File: src/rtl/banked_gpr_file_if.sv
// Register-file access bundle: two read ports, one write port,
// high-half register load and pending-result reservation.
interface banked_gpr_file_if #(
    parameter int DATA_W = 8,
    parameter int ADDR_W = 3
);
    localparam int DEPTH = 1 << ADDR_W;

    logic              readEn;
    logic [ADDR_W-1:0] regANum;
    logic [ADDR_W-1:0] regBNum;
    logic [DATA_W-1:0] regAOut;
    logic [DATA_W-1:0] regBOut;
    logic              regABusy;
    logic              regBBusy;
    logic              writeEn;
    logic [ADDR_W-1:0] regCNum;
    logic [DATA_W-1:0] regCIn;
    logic              hiWriteEn;
    logic [DATA_W-1:0] hiIn;
    logic [DATA_W-1:0] hiOut;
    logic              reserveEn;
    logic [ADDR_W-1:0] reserveNum;
    logic [DEPTH-1:0]  busyVec;

    modport master (
        output readEn, regANum, regBNum,
        output writeEn, regCNum, regCIn,
        output hiWriteEn, hiIn,
        output reserveEn, reserveNum,
        input  regAOut, regBOut, regABusy, regBBusy,
        input  hiOut, busyVec
    );

    modport slave (
        input  readEn, regANum, regBNum,
        input  writeEn, regCNum, regCIn,
        input  hiWriteEn, hiIn,
        input  reserveEn, reserveNum,
        output regAOut, regBOut, regABusy, regBBusy,
        output hiOut, busyVec
    );
endinterface

File: src/rtl/banked_gpr_file.sv
// General-purpose register file with registered dual read, write-through
// bypass, auxiliary high register and per-register pending scoreboard.
module banked_gpr_file #(
    parameter int DATA_W   = 8,
    parameter int ADDR_W   = 3,
    parameter int ZERO_REG = 0
) (
    input logic              clk,
    input logic              rstN,
    banked_gpr_file_if.slave bus
);
    localparam int DEPTH = 1 << ADDR_W;

    logic [DATA_W-1:0] regs_q [DEPTH];
    logic [DATA_W-1:0] regs_d [DEPTH];
    logic [DATA_W-1:0] hi_q, hi_d;
    logic [DEPTH-1:0]  busy_q, busy_d;
    logic [DATA_W-1:0] a_q, a_d, b_q, b_d;
    logic              abusy_q, abusy_d;
    logic              bbusy_q, bbusy_d;

    logic c_is_zero, r_is_zero, a_is_zero, b_is_zero;
    logic wr_ok, rsv_ok, hit_a, hit_b;

    always_comb begin
        c_is_zero = (ZERO_REG != 0) && (bus.regCNum == '0);
        r_is_zero = (ZERO_REG != 0) && (bus.reserveNum == '0);
        a_is_zero = (ZERO_REG != 0) && (bus.regANum == '0);
        b_is_zero = (ZERO_REG != 0) && (bus.regBNum == '0);
        wr_ok     = bus.writeEn && !c_is_zero;
        rsv_ok    = bus.reserveEn && !r_is_zero;
        hit_a     = wr_ok && (bus.regCNum == bus.regANum);
        hit_b     = wr_ok && (bus.regCNum == bus.regBNum);

        regs_d = regs_q;
        if (wr_ok) regs_d[bus.regCNum] = bus.regCIn;

        hi_d = hi_q;
        if (bus.hiWriteEn) hi_d = bus.hiIn;

        // clear first so a same-index reserve wins
        busy_d = busy_q;
        if (wr_ok)  busy_d[bus.regCNum]   = 1'b0;
        if (rsv_ok) busy_d[bus.reserveNum] = 1'b1;

        a_d     = a_q;
        b_d     = b_q;
        abusy_d = abusy_q;
        bbusy_d = bbusy_q;
        if (bus.readEn) begin
            a_d     = a_is_zero ? '0 :
                      hit_a ? bus.regCIn : regs_q[bus.regANum];
            b_d     = b_is_zero ? '0 :
                      hit_b ? bus.regCIn : regs_q[bus.regBNum];
            abusy_d = busy_q[bus.regANum] && !hit_a && !a_is_zero;
            bbusy_d = busy_q[bus.regBNum] && !hit_b && !b_is_zero;
        end
    end

    always_ff @(posedge clk or negedge rstN) begin
        if (!rstN) begin
            for (int i = 0; i < DEPTH; i++) regs_q[i] <= '0;
            hi_q    <= '0;
            busy_q  <= '0;
            a_q     <= '0;
            b_q     <= '0;
            abusy_q <= 1'b0;
            bbusy_q <= 1'b0;
        end else begin
            for (int i = 0; i < DEPTH; i++) regs_q[i] <= regs_d[i];
            hi_q    <= hi_d;
            busy_q  <= busy_d;
            a_q     <= a_d;
            b_q     <= b_d;
            abusy_q <= abusy_d;
            bbusy_q <= bbusy_d;
        end
    end

    assign bus.regAOut  = a_q;
    assign bus.regBOut  = b_q;
    assign bus.regABusy = abusy_q;
    assign bus.regBBusy = bbusy_q;
    assign bus.hiOut    = hi_q;
    assign bus.busyVec  = busy_q;
endmodule

File: src/flat_wrapper.sv
// flat-port wrapper written by rule: the top's interface ports become plain ports
module banked_gpr_file_flat 
#(
    parameter int DATA_W   = 8,
    parameter int ADDR_W   = 3,
    parameter int ZERO_REG = 0
)
  (clk, rstN, bus_readEn, bus_regANum, bus_regBNum, bus_writeEn, bus_regCNum, bus_regCIn, bus_hiWriteEn, bus_hiIn, bus_reserveEn, bus_reserveNum, bus_regAOut, bus_regBOut, bus_regABusy, bus_regBBusy, bus_hiOut, bus_busyVec);
  banked_gpr_file_if #(.DATA_W(DATA_W), .ADDR_W(ADDR_W)) bus_i ();
  input logic clk;
  input logic rstN;
  input wire logic [$bits(bus_i.readEn)-1:0] bus_readEn;
  input wire logic [$bits(bus_i.regANum)-1:0] bus_regANum;
  input wire logic [$bits(bus_i.regBNum)-1:0] bus_regBNum;
  input wire logic [$bits(bus_i.writeEn)-1:0] bus_writeEn;
  input wire logic [$bits(bus_i.regCNum)-1:0] bus_regCNum;
  input wire logic [$bits(bus_i.regCIn)-1:0] bus_regCIn;
  input wire logic [$bits(bus_i.hiWriteEn)-1:0] bus_hiWriteEn;
  input wire logic [$bits(bus_i.hiIn)-1:0] bus_hiIn;
  input wire logic [$bits(bus_i.reserveEn)-1:0] bus_reserveEn;
  input wire logic [$bits(bus_i.reserveNum)-1:0] bus_reserveNum;
  output wire logic [$bits(bus_i.regAOut)-1:0] bus_regAOut;
  output wire logic [$bits(bus_i.regBOut)-1:0] bus_regBOut;
  output wire logic [$bits(bus_i.regABusy)-1:0] bus_regABusy;
  output wire logic [$bits(bus_i.regBBusy)-1:0] bus_regBBusy;
  output wire logic [$bits(bus_i.hiOut)-1:0] bus_hiOut;
  output wire logic [$bits(bus_i.busyVec)-1:0] bus_busyVec;
  assign bus_i.readEn = bus_readEn;
  assign bus_i.regANum = bus_regANum;
  assign bus_i.regBNum = bus_regBNum;
  assign bus_i.writeEn = bus_writeEn;
  assign bus_i.regCNum = bus_regCNum;
  assign bus_i.regCIn = bus_regCIn;
  assign bus_i.hiWriteEn = bus_hiWriteEn;
  assign bus_i.hiIn = bus_hiIn;
  assign bus_i.reserveEn = bus_reserveEn;
  assign bus_i.reserveNum = bus_reserveNum;
  assign bus_regAOut = bus_i.regAOut;
  assign bus_regBOut = bus_i.regBOut;
  assign bus_regABusy = bus_i.regABusy;
  assign bus_regBBusy = bus_i.regBBusy;
  assign bus_hiOut = bus_i.hiOut;
  assign bus_busyVec = bus_i.busyVec;
  banked_gpr_file #(.DATA_W(DATA_W), .ADDR_W(ADDR_W), .ZERO_REG(ZERO_REG)) u_core (.clk(clk), .rstN(rstN), .bus(bus_i));
endmodule
File: config.mk
export PLATFORM = asap7
export DESIGN_NAME = banked_gpr_file_flat
export DESIGN_NICKNAME = d
export VERILOG_FILES = /design/src/rtl/banked_gpr_file_if.sv /design/src/rtl/banked_gpr_file.sv /design/src/flat_wrapper.sv
export SDC_FILE = /design/constraint.sdc
export NUM_CORES = 1
export LEC_CHECK = 0
export BUFFER_PORTS_ARGS = -buffer_cell BUFx2_ASAP7_75t_R
export CORE_MARGIN = 1.5
export CORE_UTILIZATION = 33
export CORNER = BC
export CTS_BUF_LIST = BUFx4_ASAP7_75t_R BUFx8_ASAP7_75t_R BUFx16f_ASAP7_75t_R
export CTS_CLUSTER_DIAMETER = 50
export DETAILED_ROUTE_END_ITERATION = 10
export SYNTH_ARGS = -nofsm -noshare
export SYNTH_HDL_FRONTEND = slang
export SYNTH_SLANG_ARGS = --single-unit
File: constraint.sdc
# times in ps, capacitances in fF
create_clock -name clk -period 410 [get_ports clk]
set_input_delay 102.5 -clock clk [delete_from_list [all_inputs] [get_ports clk]]
set_output_delay 102.5 -clock clk [all_outputs]
set_load 5 [all_outputs]
File: asap7_excerpts/config.mk
# Excerpt of asap7/config.mk
# The design's config.mk overrides what is set with ?=.
export DONT_USE_CELLS          = *x1p*_ASAP7* *xp*_ASAP7*
export DONT_USE_CELLS          += SDF* ICG*
export MIN_ROUTING_LAYER       ?= M2
export MIN_CLK_ROUTING_LAYER   ?= M4
export MAX_ROUTING_LAYER       ?= M7
File: asap7_excerpts/tech.lef
# Excerpt of asap7/lef/asap7_tech_1x_201209.lef
LAYER M2
  TYPE ROUTING ;
  DIRECTION HORIZONTAL ;
  WIDTH 0.018 ;
  PITCH 0.045 0.036 ;
END M2
LAYER M3
  TYPE ROUTING ;
  DIRECTION VERTICAL ;
  PITCH 0.036 ;
  WIDTH 0.018 ;
END M3
LAYER M4
  TYPE ROUTING ;
  DIRECTION HORIZONTAL ;
  PITCH 0.048 ;
  WIDTH 0.024 ;
END M4
LAYER M5
  TYPE ROUTING ;
  DIRECTION VERTICAL ;
  PITCH 0.048 ;
  WIDTH 0.024 ;
END M5
LAYER M6
  TYPE ROUTING ;
  DIRECTION HORIZONTAL ;
  PITCH 0.064 ;
  WIDTH 0.032 ;
END M6
LAYER M7
  TYPE ROUTING ;
  DIRECTION VERTICAL ;
  PITCH 0.064 ;
  WIDTH 0.032 ;
  TYPE ROUTING ;
  DIRECTION VERTICAL ;
END M7
# Excerpt of asap7/lef/asap7sc7p5t_28_R_1x_220121a.lef
SITE asap7sc7p5t
  CLASS CORE ;
  SIZE 0.054 BY 0.270 ;
END asap7sc7p5t
File: asap7_excerpts/setRC.tcl
# Excerpt of asap7/setRC.tcl
# kohm/um and fF/um, for estimates until the routed wires are extracted.
set_layer_rc -layer M2 -resistance 4.62311E-02 -capacitance 1.84542E-01
set_layer_rc -layer M3 -resistance 3.63251E-02 -capacitance 1.53955E-01
set_layer_rc -layer M4 -resistance 2.03083E-02 -capacitance 1.89434E-01
set_layer_rc -layer M5 -resistance 1.93005E-02 -capacitance 1.71593E-01
set_layer_rc -layer M6 -resistance 1.18619E-02 -capacitance 1.76146E-01
set_layer_rc -layer M7 -resistance 1.25311E-02 -capacitance 1.47030E-01
set_wire_rc -signal -resistance 3.23151E-02 -capacitance 1.73323E-01
set_wire_rc -clock -resistance 5.13971E-02 -capacitance 1.44549E-01
File: asap7_excerpts/cells.lib
/* Parts of the Liberty data used for synthesis and timing (excerpt, values as in the source).
   Cells: for some kinds of gate, the type with the most total area after synthesis of the first
   run. It also covers part of the worst setup path after synthesis of the first run. Some of that
   path's arcs have their delay table, with only the index points near the path's slews and loads.
   All files have the units and conditions of the first. Other cells, attributes and tables are
   omitted. */
/* asap7/lib/NLDM/asap7sc7p5t_AO_RVT_FF_nldm_211120.lib.gz */
library (asap7sc7p5t_AO_RVT_FF_nldm_211120) {
  delay_model : table_lookup;
  capacitive_load_unit (1,ff);
  leakage_power_unit : "1pW";
  time_unit : "1ps";
  voltage_unit : "1V";
  nom_temperature : 0;
  nom_voltage : 0.77;
  operating_conditions (PVT_0P77V_0C) {
    process : 1;
    temperature : 0;
    voltage : 0.77;
  }
  cell (AO21x1_ASAP7_75t_R) {
    area : 0.08748;
    leakage_power () {
      value : 82.0151;
    }
    pin (Y) {
      direction : output;
      function : "(A1 * A2) + (B)";
      max_capacitance : 46.08;
    }
    pin (A1) {
      direction : input;
      capacitance : 0.620008;
      rise_capacitance : 0.620008;
      fall_capacitance : 0.611597;
    }
    pin (A2) {
      direction : input;
      capacitance : 0.634173;
      rise_capacitance : 0.634173;
      fall_capacitance : 0.634001;
    }
    pin (B) {
      direction : input;
      capacitance : 0.634463;
      rise_capacitance : 0.626818;
      fall_capacitance : 0.634463;
    }
  }
}
/* asap7/lib/NLDM/asap7sc7p5t_INVBUF_RVT_FF_nldm_220122.lib.gz */
library (asap7sc7p5t_INVBUF_RVT_FF_nldm_211120) {
  lu_table_template (delay_template_7x7_x1) {
    variable_1 : input_net_transition;
    variable_2 : total_output_net_capacitance;
  }
  cell (BUFx3_ASAP7_75t_R) {
    area : 0.08748;
    pin (Y) {
      direction : output;
      function : "A";
      max_capacitance : 92.16;
      timing () {
        related_pin : "A";
        timing_sense : positive_unate;
        timing_type : combinational;
        cell_rise (delay_template_7x7_x1) {
          index_1 ("5, 10, 20");
          index_2 ("2.88, 5.76");
          values ( \
            "13.2707, 16.1685", \
            "14.7776, 17.6644", \
            "17.495, 20.3944" \
          );
        }
      }
    }
    pin (A) {
      direction : input;
      capacitance : 0.693513;
      rise_capacitance : 0.693366;
      fall_capacitance : 0.693513;
    }
  }
}
/* asap7/lib/NLDM/asap7sc7p5t_OA_RVT_FF_nldm_211120.lib.gz */
library (asap7sc7p5t_OA_RVT_FF_nldm_211120) {
  lu_table_template (delay_template_7x7_x1) {
    variable_1 : input_net_transition;
    variable_2 : total_output_net_capacitance;
  }
  cell (OA21x2_ASAP7_75t_R) {
    area : 0.10206;
    leakage_power () {
      value : 118.393;
    }
    pin (Y) {
      direction : output;
      function : "(A1 * B) + (A2 * B)";
      max_capacitance : 92.16;
    }
    pin (A1) {
      direction : input;
      capacitance : 0.618357;
      rise_capacitance : 0.61012;
      fall_capacitance : 0.618357;
    }
    pin (A2) {
      direction : input;
      capacitance : 0.64849;
      rise_capacitance : 0.64849;
      fall_capacitance : 0.648421;
    }
    pin (B) {
      direction : input;
      capacitance : 0.636321;
      rise_capacitance : 0.636321;
      fall_capacitance : 0.629252;
    }
  }
  cell (OA31x2_ASAP7_75t_R) {
    area : 0.2187;
    pin (Y) {
      direction : output;
      function : "(A1 * B1) + (A2 * B1) + (A3 * B1)";
      max_capacitance : 92.16;
      timing () {
        related_pin : "A1";
        timing_sense : positive_unate;
        timing_type : combinational;
        cell_rise (delay_template_7x7_x1) {
          index_1 ("20, 40, 80");
          index_2 ("1.44, 2.88");
          values ( \
            "25.3348, 28.122", \
            "30.8592, 33.5804", \
            "38.2093, 41.0814" \
          );
        }
      }
    }
    pin (A1) {
      direction : input;
      capacitance : 0.976859;
      rise_capacitance : 0.958731;
      fall_capacitance : 0.976859;
    }
    pin (A2) {
      direction : input;
      capacitance : 0.981166;
      rise_capacitance : 0.965254;
      fall_capacitance : 0.981166;
    }
    pin (A3) {
      direction : input;
      capacitance : 1.15869;
      rise_capacitance : 1.15869;
      fall_capacitance : 1.1571;
    }
    pin (B1) {
      direction : input;
      capacitance : 0.556164;
      rise_capacitance : 0.556164;
      fall_capacitance : 0.54864;
    }
  }
}
/* asap7/lib/NLDM/asap7sc7p5t_SIMPLE_RVT_FF_nldm_211120.lib.gz */
library (asap7sc7p5t_SIMPLE_RVT_FF_nldm_250407) {
  lu_table_template (delay_template_7x7) {
    variable_1 : input_net_transition;
    variable_2 : total_output_net_capacitance;
  }
  cell (NAND2x1_ASAP7_75t_R) {
    area : 0.08748;
    cell_leakage_power : 73.0228;
    leakage_power () {
      value : 73.0228;
    }
    pin (Y) {
      direction : output;
      function : "(!A) + (!B)";
      max_capacitance : 46.08;
    }
    pin (A) {
      direction : input;
      capacitance : 1.07898;
      rise_capacitance : 1.07898;
      fall_capacitance : 1.04531;
    }
    pin (B) {
      direction : input;
      capacitance : 1.08055;
      rise_capacitance : 1.07894;
      fall_capacitance : 1.08055;
    }
  }
  cell (NAND2x2_ASAP7_75t_R) {
    area : 0.1458;
    pin (Y) {
      direction : output;
      function : "(!A) + (!B)";
      max_capacitance : 92.16;
      timing () {
        related_pin : "B";
        timing_sense : negative_unate;
        timing_type : combinational;
        cell_rise (delay_template_7x7) {
          index_1 ("20, 40, 80");
          index_2 ("5.76, 11.52");
          values ( \
            "17.418, 25.23", \
            "22.9483, 32.1045", \
            "30.8732, 42.9056" \
          );
        }
      }
    }
    pin (A) {
      direction : input;
      capacitance : 2.09909;
      rise_capacitance : 2.09909;
      fall_capacitance : 2.03619;
    }
    pin (B) {
      direction : input;
      capacitance : 2.22176;
      rise_capacitance : 2.21795;
      fall_capacitance : 2.22176;
    }
  }
  cell (XOR2x2_ASAP7_75t_R) {
    area : 0.16038;
    pin (Y) {
      direction : output;
      function : "(A * !B) + (!A * B)";
      max_capacitance : 92.16;
      timing () {
        related_pin : "B";
        timing_sense : non_unate;
        timing_type : combinational;
        cell_fall (delay_template_7x7) {
          index_1 ("10, 20, 40");
          index_2 ("1.44, 2.88, 5.76");
          values ( \
            "19.9638, 22.5394, 26.7768", \
            "22.293, 24.8665, 29.104", \
            "26.215, 28.8467, 33.1533" \
          );
        }
      }
    }
    pin (A) {
      direction : input;
      capacitance : 0.995826;
      rise_capacitance : 0.918719;
      fall_capacitance : 0.995826;
    }
    pin (B) {
      direction : input;
      capacitance : 1.08174;
      rise_capacitance : 1.08174;
      fall_capacitance : 1.0752;
    }
  }
}
/* asap7/lib/NLDM/asap7sc7p5t_SEQ_RVT_FF_nldm_220123.lib */
library (asap7sc7p5t_SEQ_RVT_FF_nldm_220123) {
  cell (DFFASRHQNx1_ASAP7_75t_R) {
    area : 0.37908;
    leakage_power () {
      value : 190.671;
    }
    pin (QN) {
      direction : output;
      function : "IQN";
      max_capacitance : 46.08;
    }
    pin (CLK) {
      direction : input;
      capacitance : 0.503152;
      rise_capacitance : 0.503152;
      fall_capacitance : 0.502958;
    }
    pin (D) {
      direction : input;
      capacitance : 0.623429;
      rise_capacitance : 0.623429;
      fall_capacitance : 0.620511;
    }
    pin (RESETN) {
      direction : input;
      capacitance : 0.802909;
      rise_capacitance : 0.802909;
      fall_capacitance : 0.800303;
    }
    pin (SETN) {
      direction : input;
      capacitance : 1.16446;
      rise_capacitance : 1.16211;
      fall_capacitance : 1.16446;
    }
    ff (IQN,IQNN) {
      clear : "!SETN";
      clocked_on : "CLK";
      next_state : "!D";
      preset : "!RESETN";
    }
  }
}
# [After elaboration in Yosys (flattened, before gate mapping)]
# Index checks and enable logic that the tools add are counted.
[totals] reg_bits=98 in_bits=34 out_inout_bits=34 elab_cells=62
[classes] n_lt_le_gt_ge=10 n_eq_ne=2 n_mux=21 n_bitwise=6 n_reduce_logical=9
[ops] op="8-bit two-way mux" n=9
[ops] op="64-bit bitwise mux" n=1
[ops] op="8-bit binary-select mux with 3-bit select" n=2
[ops] op="8-bit demux with 3-bit select" n=1
[ops] op="3-bit by 4-bit less-than comparator with 1-bit output, second input constant" n=4
[ops] op="4-bit >= comparator, second input constant" n=3
[ops] op="3-bit inverter with 4-bit output" n=3
[ops] op="8-bit bitwise AND" n=1
[ops] op="8-bit inverter" n=1
[ops] op="8-bit OR" n=1
[ops] op="1-bit logical AND" n=7
[ops] op="1-bit binary-select mux with 3-bit select" n=2
[ops] op="1-bit demux with 3-bit select" n=2
[ops] op="3-bit equality test" n=2
[ops] op="3-bit by 1-bit >= comparator with 1-bit output, second input constant" n=2
[ops] op="4-bit by 1-bit less-than comparator with 1-bit output, second input constant" n=1
[ops] op="1-bit two-way mux" n=4
[ops] op="1-bit zero test" n=2

# [Depth between registers and ports, before layout]
# Gate-level depths: netlist of the first run.
[logic_depth] depth_word=9 ltp_mapped=7 ltp_nobuf=4

# [Least setup slack after synthesis of the first run]
# No wires, ideal clock.
[synth_path] path_type="in2reg" startpoint="input port bus_regBNum[1]" endpoint="register u_core.b_q[0], in the netlist u_core.bus.regBOut[0]" setup_ps=14.7 arrival_time_ps=221.2 required_ps=395.3 setup_slack_ps=174.0 stages=5 path_buffers=1 cell_sequence="BUFx3 -> XOR2x2 -> OR4x2 -> NAND2x2 -> OA31x2"
[synth_between] elab_chain_cells=5 elab_cells_between_ends=7 classes_between="eq/ne (1); mux (4); bitwise (1); reduce/logical (1)"
[synth_rtl] item="from (decl)" line_no="flat_wrapper.sv:14" source="input wire logic [$bits(bus_i.regBNum)-1:0] bus_regBNum;"
[synth_rtl] item="3-bit inverter with 4-bit output (not written as such)" line_no="banked_gpr_file.sv:54" source="hit_b ? bus.regCIn : regs_q[bus.regBNum];"
[synth_rtl] item="8-bit binary-select mux with 3-bit select" line_no="banked_gpr_file.sv:54"
[synth_rtl] item="8-bit two-way mux (not written as such) (2 in series)" line_no="banked_gpr_file.sv:54"
[synth_rtl] item="8-bit two-way mux *" line_no="banked_gpr_file.sv:54"
[synth_rtl] item="to (signal assigned)" line_no="banked_gpr_file.sv:66" source="b_q <= '0;"
[synth_rtl] item="to (signal assigned)" line_no="banked_gpr_file.sv:74" source="b_q <= b_d;"
[synth_rtl] item="to (decl)" line_no="banked_gpr_file.sv:18" source="logic [DATA_W-1:0] a_q, a_d, b_q, b_d;"
# Mark *: on every way between the ends. The rest lies on a longest branch, timed or not. The select of a mux whose other input is x is not followed.
# A chain may end at the register's enable or synchronous reset.

# [Final worst setup path of the first run]
[layout_path] startpoint="input port bus_regANum[0]" endpoint="register u_core.a_q[2], in the netlist u_core.bus.regAOut[2]"
[layout_between] elab_chain_cells=5 elab_cells_between_ends=7 classes_between="eq/ne (1); mux (4); bitwise (1); reduce/logical (1)"
[layout_rtl] item="from (decl)" line_no="flat_wrapper.sv:13" source="input wire logic [$bits(bus_i.regANum)-1:0] bus_regANum;"
[layout_rtl] item="3-bit inverter with 4-bit output (not written as such)" line_no="banked_gpr_file.sv:52" source="hit_a ? bus.regCIn : regs_q[bus.regANum];"
[layout_rtl] item="8-bit binary-select mux with 3-bit select" line_no="banked_gpr_file.sv:52"
[layout_rtl] item="8-bit two-way mux (not written as such) (2 in series)" line_no="banked_gpr_file.sv:52"
[layout_rtl] item="8-bit two-way mux *" line_no="banked_gpr_file.sv:52"
[layout_rtl] item="to (signal assigned)" line_no="banked_gpr_file.sv:65" source="a_q <= '0;"
[layout_rtl] item="to (signal assigned)" line_no="banked_gpr_file.sv:73" source="a_q <= a_d;"
[layout_rtl] item="to (decl)" line_no="banked_gpr_file.sv:18"
# Marks and branches as above.

# [The excerpt's cells in the synthesized netlist of the first run]
[synth_cell_usage] lib_cell="DFFASRHQNx1" n=98 total_area_um2=37.150
[synth_cell_usage] lib_cell="NAND2x1" n=116 total_area_um2=10.148
[synth_cell_usage] lib_cell="AO21x1" n=73 total_area_um2=6.386
[synth_cell_usage] lib_cell="OA21x2" n=41 total_area_um2=4.184
[synth_cell_usage] lib_cell="BUFx3" n=27 total_area_um2=2.362
[synth_cell_usage] lib_cell="OA31x2" n=10 total_area_um2=2.187
[synth_cell_usage] lib_cell="XOR2x2" n=5 total_area_um2=0.802
[synth_cell_usage] lib_cell="NAND2x2" n=1 total_area_um2=0.146
[synth_cell_usage] lib_cell="types not in the excerpt (25)" n=265 total_area_um2=24.232
[synth_cell_usage] lib_cell="all cells" n=636 total_area_um2=87.597

# [Slew, load and delay along the worst setup path after synthesis of the first run]
# No wires, ideal clock.
[synth_path_start] path_type="in2reg" input_arrival_ps=102.5
[synth_arcs] lib_cell="BUFx3" arc="A to Y" edge_in_out="rise to rise" input_slew_ps=0.0 load_cap_fF=5.62 cell_delay_ps=14.5 out_arrival_ps=117.0
[synth_arcs] lib_cell="XOR2x2" arc="B to Y" edge_in_out="rise to fall" input_slew_ps=14.3 load_cap_fF=1.19 cell_delay_ps=20.5 out_arrival_ps=137.6
[synth_arcs] lib_cell="OR4x2" arc="D to Y" edge_in_out="fall to fall" input_slew_ps=8.0 load_cap_fF=5.51 cell_delay_ps=40.1 out_arrival_ps=177.7
[synth_arcs] lib_cell="NAND2x2" arc="B to Y" edge_in_out="fall to rise" input_slew_ps=22.7 load_cap_fF=5.95 cell_delay_ps=18.4 out_arrival_ps=196.1
[synth_arcs] lib_cell="OA31x2" arc="A1 to Y" edge_in_out="rise to rise" input_slew_ps=24.8 load_cap_fF=0.62 cell_delay_ps=25.1 out_arrival_ps=221.2
[synth_capture] arrival_time_ps=221.2 required_ps=395.3 setup_slack_ps=174.0

==> flow_summary.yaml, run 1 <==
place:
  dp_hpwl_um: 1480
  port_buffers: 67
  place_congestion: 0.551
pwr:
  report.power.total_mw: 1.04
  power.clock.fraction_pct: 20.4
  share_seq_of_total_power_pct: 45.4
  p_sw_share_pct: 36.9
  cellLeakagePower_nw: 46.6
  peakVddDrop_v: 0.00210
  switchingPower_mw: 0.385
  power.density_cell_area_nw_per_um2: 10600
  combinational_cell_fraction_of_total_power_pct: 34.2
  internal_power_mw: 0.659
critical_path:
  rr_endpoint: "u_core.bus.regBOut[7]"
  reg2reg_slack_ps: 269
  cp-startpoint: "bus_regANum[0]"
  path_class: "input pin to register"
  critical_path_peak_fanout: 27
  timing.reg2reg.worst_path_depth: 4
  critical_path.endpoint_type: "register"
  worst-endpoint-required_ps: 446
  critPathArrivalTime_ps: 297
  start_kind: "input pin"
  critical_path.endpoint: "u_core.bus.regAOut[2]"
  regToRegStartpoint: "u_core.regs_q[7]"
synth:
  yosys_most_used_dff: "DFFASRHQNx1_ASAP7_75t_R"
  synth_area_um2: 87.6
  yosysWarnings: 1
  register_area_share_after_synthesis_pct: 42.4
  count_of_state_elements_after_synthesis: 98
  postSynthCellCount: 636
  synth_area_per_cell_um2: 0.138
  async_flop_share_pct: 100
  synth_cell_type_count: 33
route:
  wl_per_cell_um: 2.26
  drt_first_iter_violations: 176
  dr.pass1.iters: 4
  drtAntennaViolNets: 0
  postRouteWirelength_um: 2000
  dr_total_vias: 6132
  viasPerCell: 6.92
  remaining_drc_errors: 0
clock_tree:
  post_cts_resize_count: 0
  cts_buffer_depth: 2
  post_cts_hold_buffer_count: 0
  cts.root.buffer_cell: "BUFx4_ASAP7_75t_R"
  clock_pin_slew_of_the_registers_on_the_worst_case_setup_and_hold_paths_ps: 24
  cts_post_setup_buffers_inserted: 0
  cts_made_buffers: 9
  cts.sink_count: 98
  clock_tree.htree_level_count: 3
  clock_latency_ps: 51
  tritoncts: "done"
sta:
  worst_clock_skew_ps: 4.17
  grt_setup_unrepaired: "false"
  post-route-period-util_pct: 63.6
  setup_viol: 0
  hold_slack_ps: 47.3
  report.final.hold_viol_count: 0
  worst_slew_pin_slew_ps: 141
  post-route-min-period_ps: 261
  slew_violations: 0
  achievable-frequency_ghz: 3.83
  relSlewSlack_pct: 55.9
  fin_tns_setup_ps: 0
finish:
  diodes: 0
  final_layout_size_suffix_gt1_share_pct: 29.4
  layout-area-overhead-vs-synth_pct: 12.0
  layout.nets: 797
  postLayoutCoreUtil_pct: 37.9
  mostFrequentLayoutCell: "NAND2x1_ASAP7_75t_R"
  most-common-layout-cells: "116 x NAND2x1_ASAP7_75t_R, 98 x DFFASRHQNx1_ASAP7_75t_R, 98 x TIEHIx1_ASAP7_75t_R, 73 x AO21x1_ASAP7_75t_R, 67 x BUFx2_ASAP7_75t_R"
global_route:
  grt_max_degree: 40
  leftover_overflow_at_the_end_of_global_routing: 0
  grt_first_pass_wirelength_um: 3070
  first_global_vias: 5438
  grt_use_total_pct: 6.50
floorplanning:
  ports_placed_on_the_boundary: 68
  fp.coreArea_um2: 259
  dieWidth_um: 19.3
  placement_rows: 59
  fp.dieH_um: 19.3
  initial_utilization_pct: 33.8
  fp.dieArea_um2: 372
job:
  drv_cap: 0
worst_hold_path:
  hold_path_class: "register to register"
run_status:
  run_status: "complete, no violations"
-- worst max-delay path: stages --
cell and delay, ps:
BUFx2_ASAP7_75t_R 35, INVx1_ASAP7_75t_R 75, NAND2x1_ASAP7_75t_R 22, AO33x2_ASAP7_75t_R 26
OA31x2_ASAP7_75t_R 19
-- state kept, by name, indices dropped and copies added, names as in the netlist --
register / flops
u_core.bus.busyVec: 8
u_core.bus.hiOut: 8
u_core.bus.regABusy: 1
u_core.bus.regAOut: 8
u_core.bus.regBBusy: 1
u_core.bus.regBOut: 8
u_core.regs_q: 64
-- cell families after synthesis --
group / count (synthesis) / synth area share [%]
other: 1 / 0.0499
buffers and inverters: 117 / 8.36
flip-flops: 98 / 42.4
XOR/XNOR: 12 / 2.21
AO/OA/AOI/OAI: 194 / 25.2
AND/OR/NAND/NOR: 214 / 21.7
-- metal layers --
metal	track usage, %	wire length [um]	vias up
M1	-	-	2297
M2	16.3	853	3415
M3	12.1	912	363
M4	1.67	165	57
M5	1.83	67	0
M6	0	0	0
M7	0	0	-
-- how the worst min path moves through the flow --
stage / from / to / slack (ps) / cells past startpoint
after floorplan: u_core.regs_q[11] / u_core.regs_q[11] / 47 / 2
after global placement: u_core.bus.regABusy / u_core.bus.regABusy / 48 / 2
after detailed placement: u_core.bus.regABusy / u_core.bus.regABusy / 48 / 2
after CTS: u_core.bus.regABusy / u_core.bus.regABusy / 48 / 2
after global routing: u_core.regs_q[47] / u_core.regs_q[47] / 50 / 2
final: u_core.bus.regABusy / u_core.bus.regABusy / 47 / 2
-- synth_stat cells, types with 6 or more instances --
cell / number / area [um^2]
OA211x2_ASAP7_75t_R: 15 / 1.75
NAND2x1_ASAP7_75t_R: 116 / 10.1
DFFASRHQNx1_ASAP7_75t_R: 98 / 37.1
AO32x1_ASAP7_75t_R: 10 / 1.17
OA21x2_ASAP7_75t_R: 41 / 4.18
AO21x1_ASAP7_75t_R: 73 / 6.39
AO33x2_ASAP7_75t_R: 12 / 1.75
OA22x2_ASAP7_75t_R: 8 / 1.17
AND2x2_ASAP7_75t_R: 35 / 3.06
INVx1_ASAP7_75t_R: 62 / 2.71
AND4x1_ASAP7_75t_R: 6 / 0.612
BUFx3_ASAP7_75t_R: 27 / 2.36
AO22x1_ASAP7_75t_R: 7 / 0.919
OA31x2_ASAP7_75t_R: 10 / 2.19
NOR2x1_ASAP7_75t_R: 43 / 3.76
AO221x1_ASAP7_75t_R: 11 / 1.60
XNOR2x2_ASAP7_75t_R: 6 / 0.962
BUFx2_ASAP7_75t_R: 22 / 1.60
-- metrics by stage --
step	setup WS, ps	instances	instance area [um^2]
floorplan	174	733	91.8
global placement	111	870	96.2
detailed placement	106	870	96.2
CTS	159	886	98.1
global route	145	886	98.1
finish	149	886	98.1
-- area by class of cell --
type | instances | area (um^2)
clock buffers | 10 | 1.09
clock inverters | 6 | 0.802
fillers | 1259 | 161
inverters | 64 | 2.83
multi-input cells | 420 | 43.1
flip-flops and latches | 98 | 37.1
well taps | 118 | 3.44
tie cells | 98 | 4.29
repair buffers | 72 | 5.38
-- power by group through the flow --
stage	registers, mW	logic [mW]	clock network, mW
CTS	0.474	0.358	0.216
detailed placement	0.484	0.357	0
floorplan	0.472	0.304	0
global route	0.479	0.374	0.226
global placement	0.485	0.355	0
finish	0.474	0.357	0.213
(Power assumes the default switching activity.)
==> run 2: changes to the inputs <==
==> constraint.sdc (replaced) <==
# times in ps, capacitances in fF
create_clock -name clk -period 210 [get_ports clk]
set_input_delay 52.5 -clock clk [delete_from_list [all_inputs] [get_ports clk]]
set_output_delay 52.5 -clock clk [all_outputs]
set_load 5 [all_outputs]
==> flow_summary.yaml, run 2 (synthesis gave the netlist of run 1 again) <==
finish:
  diodes: 0
  layout.filler_cells: 1303
  max_reg_flops: 64
  most-common-layout-cells: "116 x NAND2x1_ASAP7_75t_R, 98 x DFFASRHQNx1_ASAP7_75t_R, 98 x TIEHIx1_ASAP7_75t_R, 73 x AO21x1_ASAP7_75t_R, 67 x BUFx2_ASAP7_75t_R"
  register_with_the_highest_flop_count: "u_core.regs_q"
  layout-area-overhead-vs-synth_pct: 14.4
  layout.cell_area.non_filler_um2: 100
  mostFrequentLayoutCell: "NAND2x1_ASAP7_75t_R"
  postLayoutCoreUtil_pct: 38.7
  layout.nets: 821
  final_layout_size_suffix_gt1_share_pct: 31.6
  sequential_cell_area_um2: 37.1
  multiInputGateArea_um2: 43.1
sta:
  setup_viol: 0
  fin_tns_setup_ps: 0
  post-route-min-period_ps: 191
  worst_slew_pin_slew_ps: 84.2
  grt_setup_unrepaired: "false"
  report.final.hold_viol_count: 0
  achievable-frequency_ghz: 5.24
  slew_violations: 0
  relSlewSlack_pct: 73.7
  hold_slack_ps: 8.93
  worst_clock_skew_ps: 3.75
  post-route-period-util_pct: 90.9
place:
  place_congestion: 0.562
  port_buffers: 67
  dp_hpwl_um: 1530
  dpl-instance-area_um2: 98.7
route:
  wl_per_cell_um: 2.21
  postRouteWirelength_um: 2010
  dr_total_vias: 6181
  remaining_drc_errors: 0
  drtAntennaViolNets: 0
  drt_first_iter_violations: 146
  dr.pass1.iters: 4
  viasPerCell: 6.79
critical_path:
  regToRegStartpoint: "u_core.regs_q[7]"
  critPathArrivalTime_ps: 138
  timing.reg2reg.worst_path_depth: 4
  start_kind: "register"
  crit_slowest_cell: "DFFASRHQNx1_ASAP7_75t_R"
  critical_path_peak_fanout: 3
  worstPathBufferInverterCount: 2
  critical_path.max_stage_delay_ps: 54
  critical_path.endpoint_type: "output pin"
  cp_cell_sequence: "INVx1, BUFx2"
  cp_top_family: "flip-flops"
  rr_endpoint: "u_core.bus.regBOut[7]"
  worst-endpoint-required_ps: 158
  reg2reg_slack_ps: 66
  path_class: "register to output pin"
global_route:
  first_global_vias: 5457
  grt_use_total_pct: 6.56
  leftover_overflow_at_the_end_of_global_routing: 0
  grt_max_degree: 37
  grt_first_pass_wirelength_um: 3070
clock_tree:
  tritoncts: "done"
  clock_pin_slew_of_the_registers_on_the_worst_case_setup_and_hold_paths_ps: 26
  cts_made_buffers: 9
  clock_tree.htree_level_count: 3
  cts.root.buffer_cell: "BUFx4_ASAP7_75t_R"
  cts.sink_count: 98
  clock_latency_ps: 51
  cts_buffer_depth: 2
  cts_post_setup_buffers_inserted: 0
  post_cts_hold_buffer_count: 0
  post_cts_resize_count: 0
floorplanning:
  fp.coreArea_um2: 259
  dieWidth_um: 19.3
  initial_utilization_pct: 33.8
  fp.dieH_um: 19.3
  placement_rows: 59
  ports_placed_on_the_boundary: 68
  fp.dieArea_um2: 372
worst_hold_path:
  endpoint_worst_hold: "u_core.bus.hiOut[1]"
  hold_path_class: "input pin to register"
  whs_path_depth: 2
  holdCritStartpoint: "bus_hiIn[1]"
pwr:
  peakVddDrop_v: 0.00441
  cellLeakagePower_nw: 49.3
  power.density_cell_area_nw_per_um2: 20200
run_status:
  run_status: "complete, no violations"
job:
  drv_cap: 0
-- run 2: cell count changes in the layout (fill, tap and decap cells not counted) --
cell and change:
BUFx6f_ASAP7_75t_R +8, INVx3_ASAP7_75t_R -1, BUFx3_ASAP7_75t_R +16, BUFx8_ASAP7_75t_R -1, INVx2_ASAP7_75t_R +2, CKINVDCx6p67_ASAP7_75t_R -1, BUFx4_ASAP7_75t_R +1
-- run 2: cell type report --
class | count | area share [%]
Timing Repair Buffer | 96 | 7.93
Clock buffer | 10 | 1.02
Tie cell | 98 | 4.28
Clock inverter | 6 | 0.494
Multi-Input combinational cell | 420 | 43.0
Inverter | 64 | 2.82
Sequential cell | 98 | 37.1
Tap cell | 118 | 3.43
-- run 2: how the worst max path moves through the flow --
stage                           from               endpoint  cells after the start
2_1_floorplan         bus_regBNum[1]  u_core.bus.regBOut[0]                      5
3_3_place_gp          bus_regCNum[1]  u_core.bus.regBOut[6]                      6
3_5_place_dp          bus_regCNum[1]  u_core.bus.regBOut[6]                      6
4_1_cts        u_core.bus.busyVec[5]         bus_busyVec[5]                      2
5_1_grt        u_core.bus.busyVec[5]         bus_busyVec[5]                      2
6_report       u_core.bus.busyVec[7]         bus_busyVec[7]                      2
-- run 2: per-layer routing --
layer,track usage (%),vias to the layer above,wire length (um)
M6,0,0,0
M4,1.70,52,167
M3,12.1,352,898
M2,16.7,3432,880
M5,1.79,0,61
M7,0,-,0
M1,-,2345,-
-- run 2: where the power goes --
group	switching, mW	internal, mW	total [mW]
clock network	0.256	0.131	0.387
registers	0.136	0.785	0.921
logic	0.349	0.364	0.713
-- run 2: stage by stage --
| step | power, mW | setup slack [ps] | std cells |
|---|---|---|---|
| after floorplan | 1.51 | 24.0 | 733 |
| after global placement | 1.65 | 12.1 | 894 |
| after detailed placement | 1.65 | 10.7 | 894 |
| after CTS | 2.03 | 14.4 | 910 |
| after global routing | 2.09 | 11.1 | 910 |
| final | 2.02 | 19.1 | 910 |
-- run 2: worst register-to-register path, stage delays in order (launching register included) --
cell and delay (ps):
DFFASRHQNx1_ASAP7_75t_R 56, NAND2x1_ASAP7_75t_R 16, OA21x2_ASAP7_75t_R 17, AO221x1_ASAP7_75t_R 23, OA31x2_ASAP7_75t_R 20
==> run 3: changes to the inputs <==
--- a/config.mk
+++ b/config.mk
@@ -6,12 +6,14 @@
 export NUM_CORES = 1
 export LEC_CHECK = 0
 export BUFFER_PORTS_ARGS = -buffer_cell BUFx2_ASAP7_75t_R
+export CAP_MARGIN = 40
 export CORE_MARGIN = 1.5
 export CORE_UTILIZATION = 33
 export CORNER = BC
 export CTS_BUF_LIST = BUFx4_ASAP7_75t_R BUFx8_ASAP7_75t_R BUFx16f_ASAP7_75t_R
 export CTS_CLUSTER_DIAMETER = 50
 export DETAILED_ROUTE_END_ITERATION = 10
+export SETUP_SLACK_MARGIN = 30.0
 export SYNTH_ARGS = -nofsm -noshare
 export SYNTH_HDL_FRONTEND = slang
 export SYNTH_SLANG_ARGS = --single-unit
==> flow_summary.yaml, run 3 (synthesis gave the netlist of run 1 again) <==
sta:
  slew_violations: 0
  worst_slew_pin_slew_ps: 87.3
  post-route-period-util_pct: 85.4
  setup_viol: 0
  relSlewSlack_pct: 72.7
  fin_tns_setup_ps: 0
  grt_setup_unrepaired: "true"
  post-route-min-period_ps: 179
  achievable-frequency_ghz: 5.57
  report.final.hold_viol_count: 0
  worst_clock_skew_ps: 3.38
critical_path:
  path_class: "register to output pin"
  start_kind: "register"
  timing.reg2reg.worst_path_depth: 4
  critPathArrivalTime_ps: 127
  cp_top_family: "flip-flops"
  worstSetupPathDepth: 2
  worst-endpoint-required_ps: 158
  worstPathBufferInverterCount: 2
  critical_path.endpoint_type: "output pin"
  cp_cell_sequence: "INVx1, BUFx3"
  critical_path.max_stage_delay_ps: 46
  crit_slowest_cell: "DFFASRHQNx1_ASAP7_75t_R"
  critical_path_peak_fanout: 2
clock_tree:
  cts_made_buffers: 9
  clock_pin_slew_of_the_registers_on_the_worst_case_setup_and_hold_paths_ps: 25
  cts_buffer_depth: 2
  cts.root.buffer_cell: "BUFx4_ASAP7_75t_R"
  clock_tree.htree_level_count: 3
  tritoncts: "done"
  clock_latency_ps: 51
  cts.sink_count: 98
floorplanning:
  fp.dieArea_um2: 372
  initial_utilization_pct: 33.8
  fp.coreArea_um2: 259
  ports_placed_on_the_boundary: 68
  dieWidth_um: 19.3
  placement_rows: 59
  fp.dieH_um: 19.3
pwr:
  power.density_cell_area_nw_per_um2: 20200
  peakVddDrop_v: 0.00548
  cellLeakagePower_nw: 52.7
finish:
  final_layout_size_suffix_gt1_share_pct: 34.4
  layout-area-overhead-vs-synth_pct: 18.9
  max_reg_flops: 64
  diodes: 0
  mostFrequentLayoutCell: "NAND2x1_ASAP7_75t_R"
  most-common-layout-cells: "116 x NAND2x1_ASAP7_75t_R, 98 x DFFASRHQNx1_ASAP7_75t_R, 98 x TIEHIx1_ASAP7_75t_R, 73 x AO21x1_ASAP7_75t_R, 73 x BUFx3_ASAP7_75t_R"
  multiInputGateArea_um2: 43.1
  layout.filler_cells: 1300
  sequential_cell_area_um2: 37.1
  post_layout_nonfiller_instances: 937
  layout.nets: 848
  register_with_the_highest_flop_count: "u_core.regs_q"
route:
  viasPerCell: 6.86
  dr_total_vias: 6432
  postRouteWirelength_um: 2000
  wl_per_cell_um: 2.14
  dr.pass1.iters: 4
  remaining_drc_errors: 0
  drt_first_iter_violations: 184
  drtAntennaViolNets: 0
job:
  drv_cap: 0
place:
  port_buffers: 67
  place_congestion: 0.569
  dp_cells: 895
  dp_hpwl_um: 1480
global_route:
  leftover_overflow_at_the_end_of_global_routing: 0
  grt_first_pass_wirelength_um: 3100
  grt_max_degree: 53
  grt_use_total_pct: 6.55
  first_global_vias: 5638
run_status:
  run_status: "complete, no violations"
worst_hold_path:
  hold_path_class: "input pin to async pin"
[run 3: changes by cell type in the layout (fill, tap and decap cells not counted)]
cell,delta
BUFx2_ASAP7_75t_R,-33
BUFx24_ASAP7_75t_R,+1
INVx4_ASAP7_75t_R,-1
INVx5_ASAP7_75t_R,+1
INVx2_ASAP7_75t_R,+4
CKINVDCx6p67_ASAP7_75t_R,+1
INVx1_ASAP7_75t_R,-5
BUFx4f_ASAP7_75t_R,+2
BUFx3_ASAP7_75t_R,+53
BUFx6f_ASAP7_75t_R,+4
[run 3: worst paths after layout]
path	from	endpoint	slack [ps]
worst max-delay path	u_core.bus.busyVec[3]	bus_busyVec[3]	31
worst min-delay path	rstN	u_core.regs_q[62]	4
worst max register to register	u_core.regs_q[23]	u_core.bus.regBOut[7]	71
worst min register to register	u_core.regs_q[27]	u_core.regs_q[27]	49
max in group asynchronous	rstN	u_core.regs_q[2]	147
min in group clk	bus_hiIn[3]	u_core.bus.hiOut[3]	11
[run 3: repair_timing]
| action | 4_1_cts | 5_1_grt |
|---|---|---|
| setup endpoints to repair | 28 | 34 |
| setup buffers | 18 | 7 |
| hold buffers | 1 | 0 |
| resized for setup | 26 | 21 |
| endpoints found under the hold margin | 2 | 0 |
[run 3: per-stage QoR]
stage                     hold WS, ps  setup WS (ps)  area, um^2  total power, mW  utilization, %
after floorplan                  35.6           29.2        92.6             1.52               -
after global placement           48.3           13.1        99.2             1.65            38.3
after detailed placement         48.1           12.6        99.2             1.65            38.3
after CTS                        3.47           27.3         103             2.09            39.8
after global routing             2.19           24.3         104             2.18            40.2
final                            4.11           30.6         104             2.11            40.2
[run 3: layout make-up]
type                       count  area share [%]
timing repair buffer         123            11.0
sequential                    98            35.7
inverter                      64            2.79
tie                           98            4.12
clock inverter                 6           0.770
clock buffer                  10           0.980
tap                          118            3.30
multi-input combinational    420            41.4
[run 3: metal layers]
metal / vias up / wire length (um) / track usage (%)
M1: 2400 / - / -
M2: 3599 / 872 / 16.7
M3: 381 / 901 / 12.0
M4: 52 / 166 / 1.61
M5: 0 / 64 / 1.84
M6: 0 / 0 / 0
M7: - / 0 / 0
[run 3: report_power, final]
group / internal [mW] / switching, mW
registers: 0.785 / 0.128
clock network: 0.137 / 0.269
logic: 0.421 / 0.366
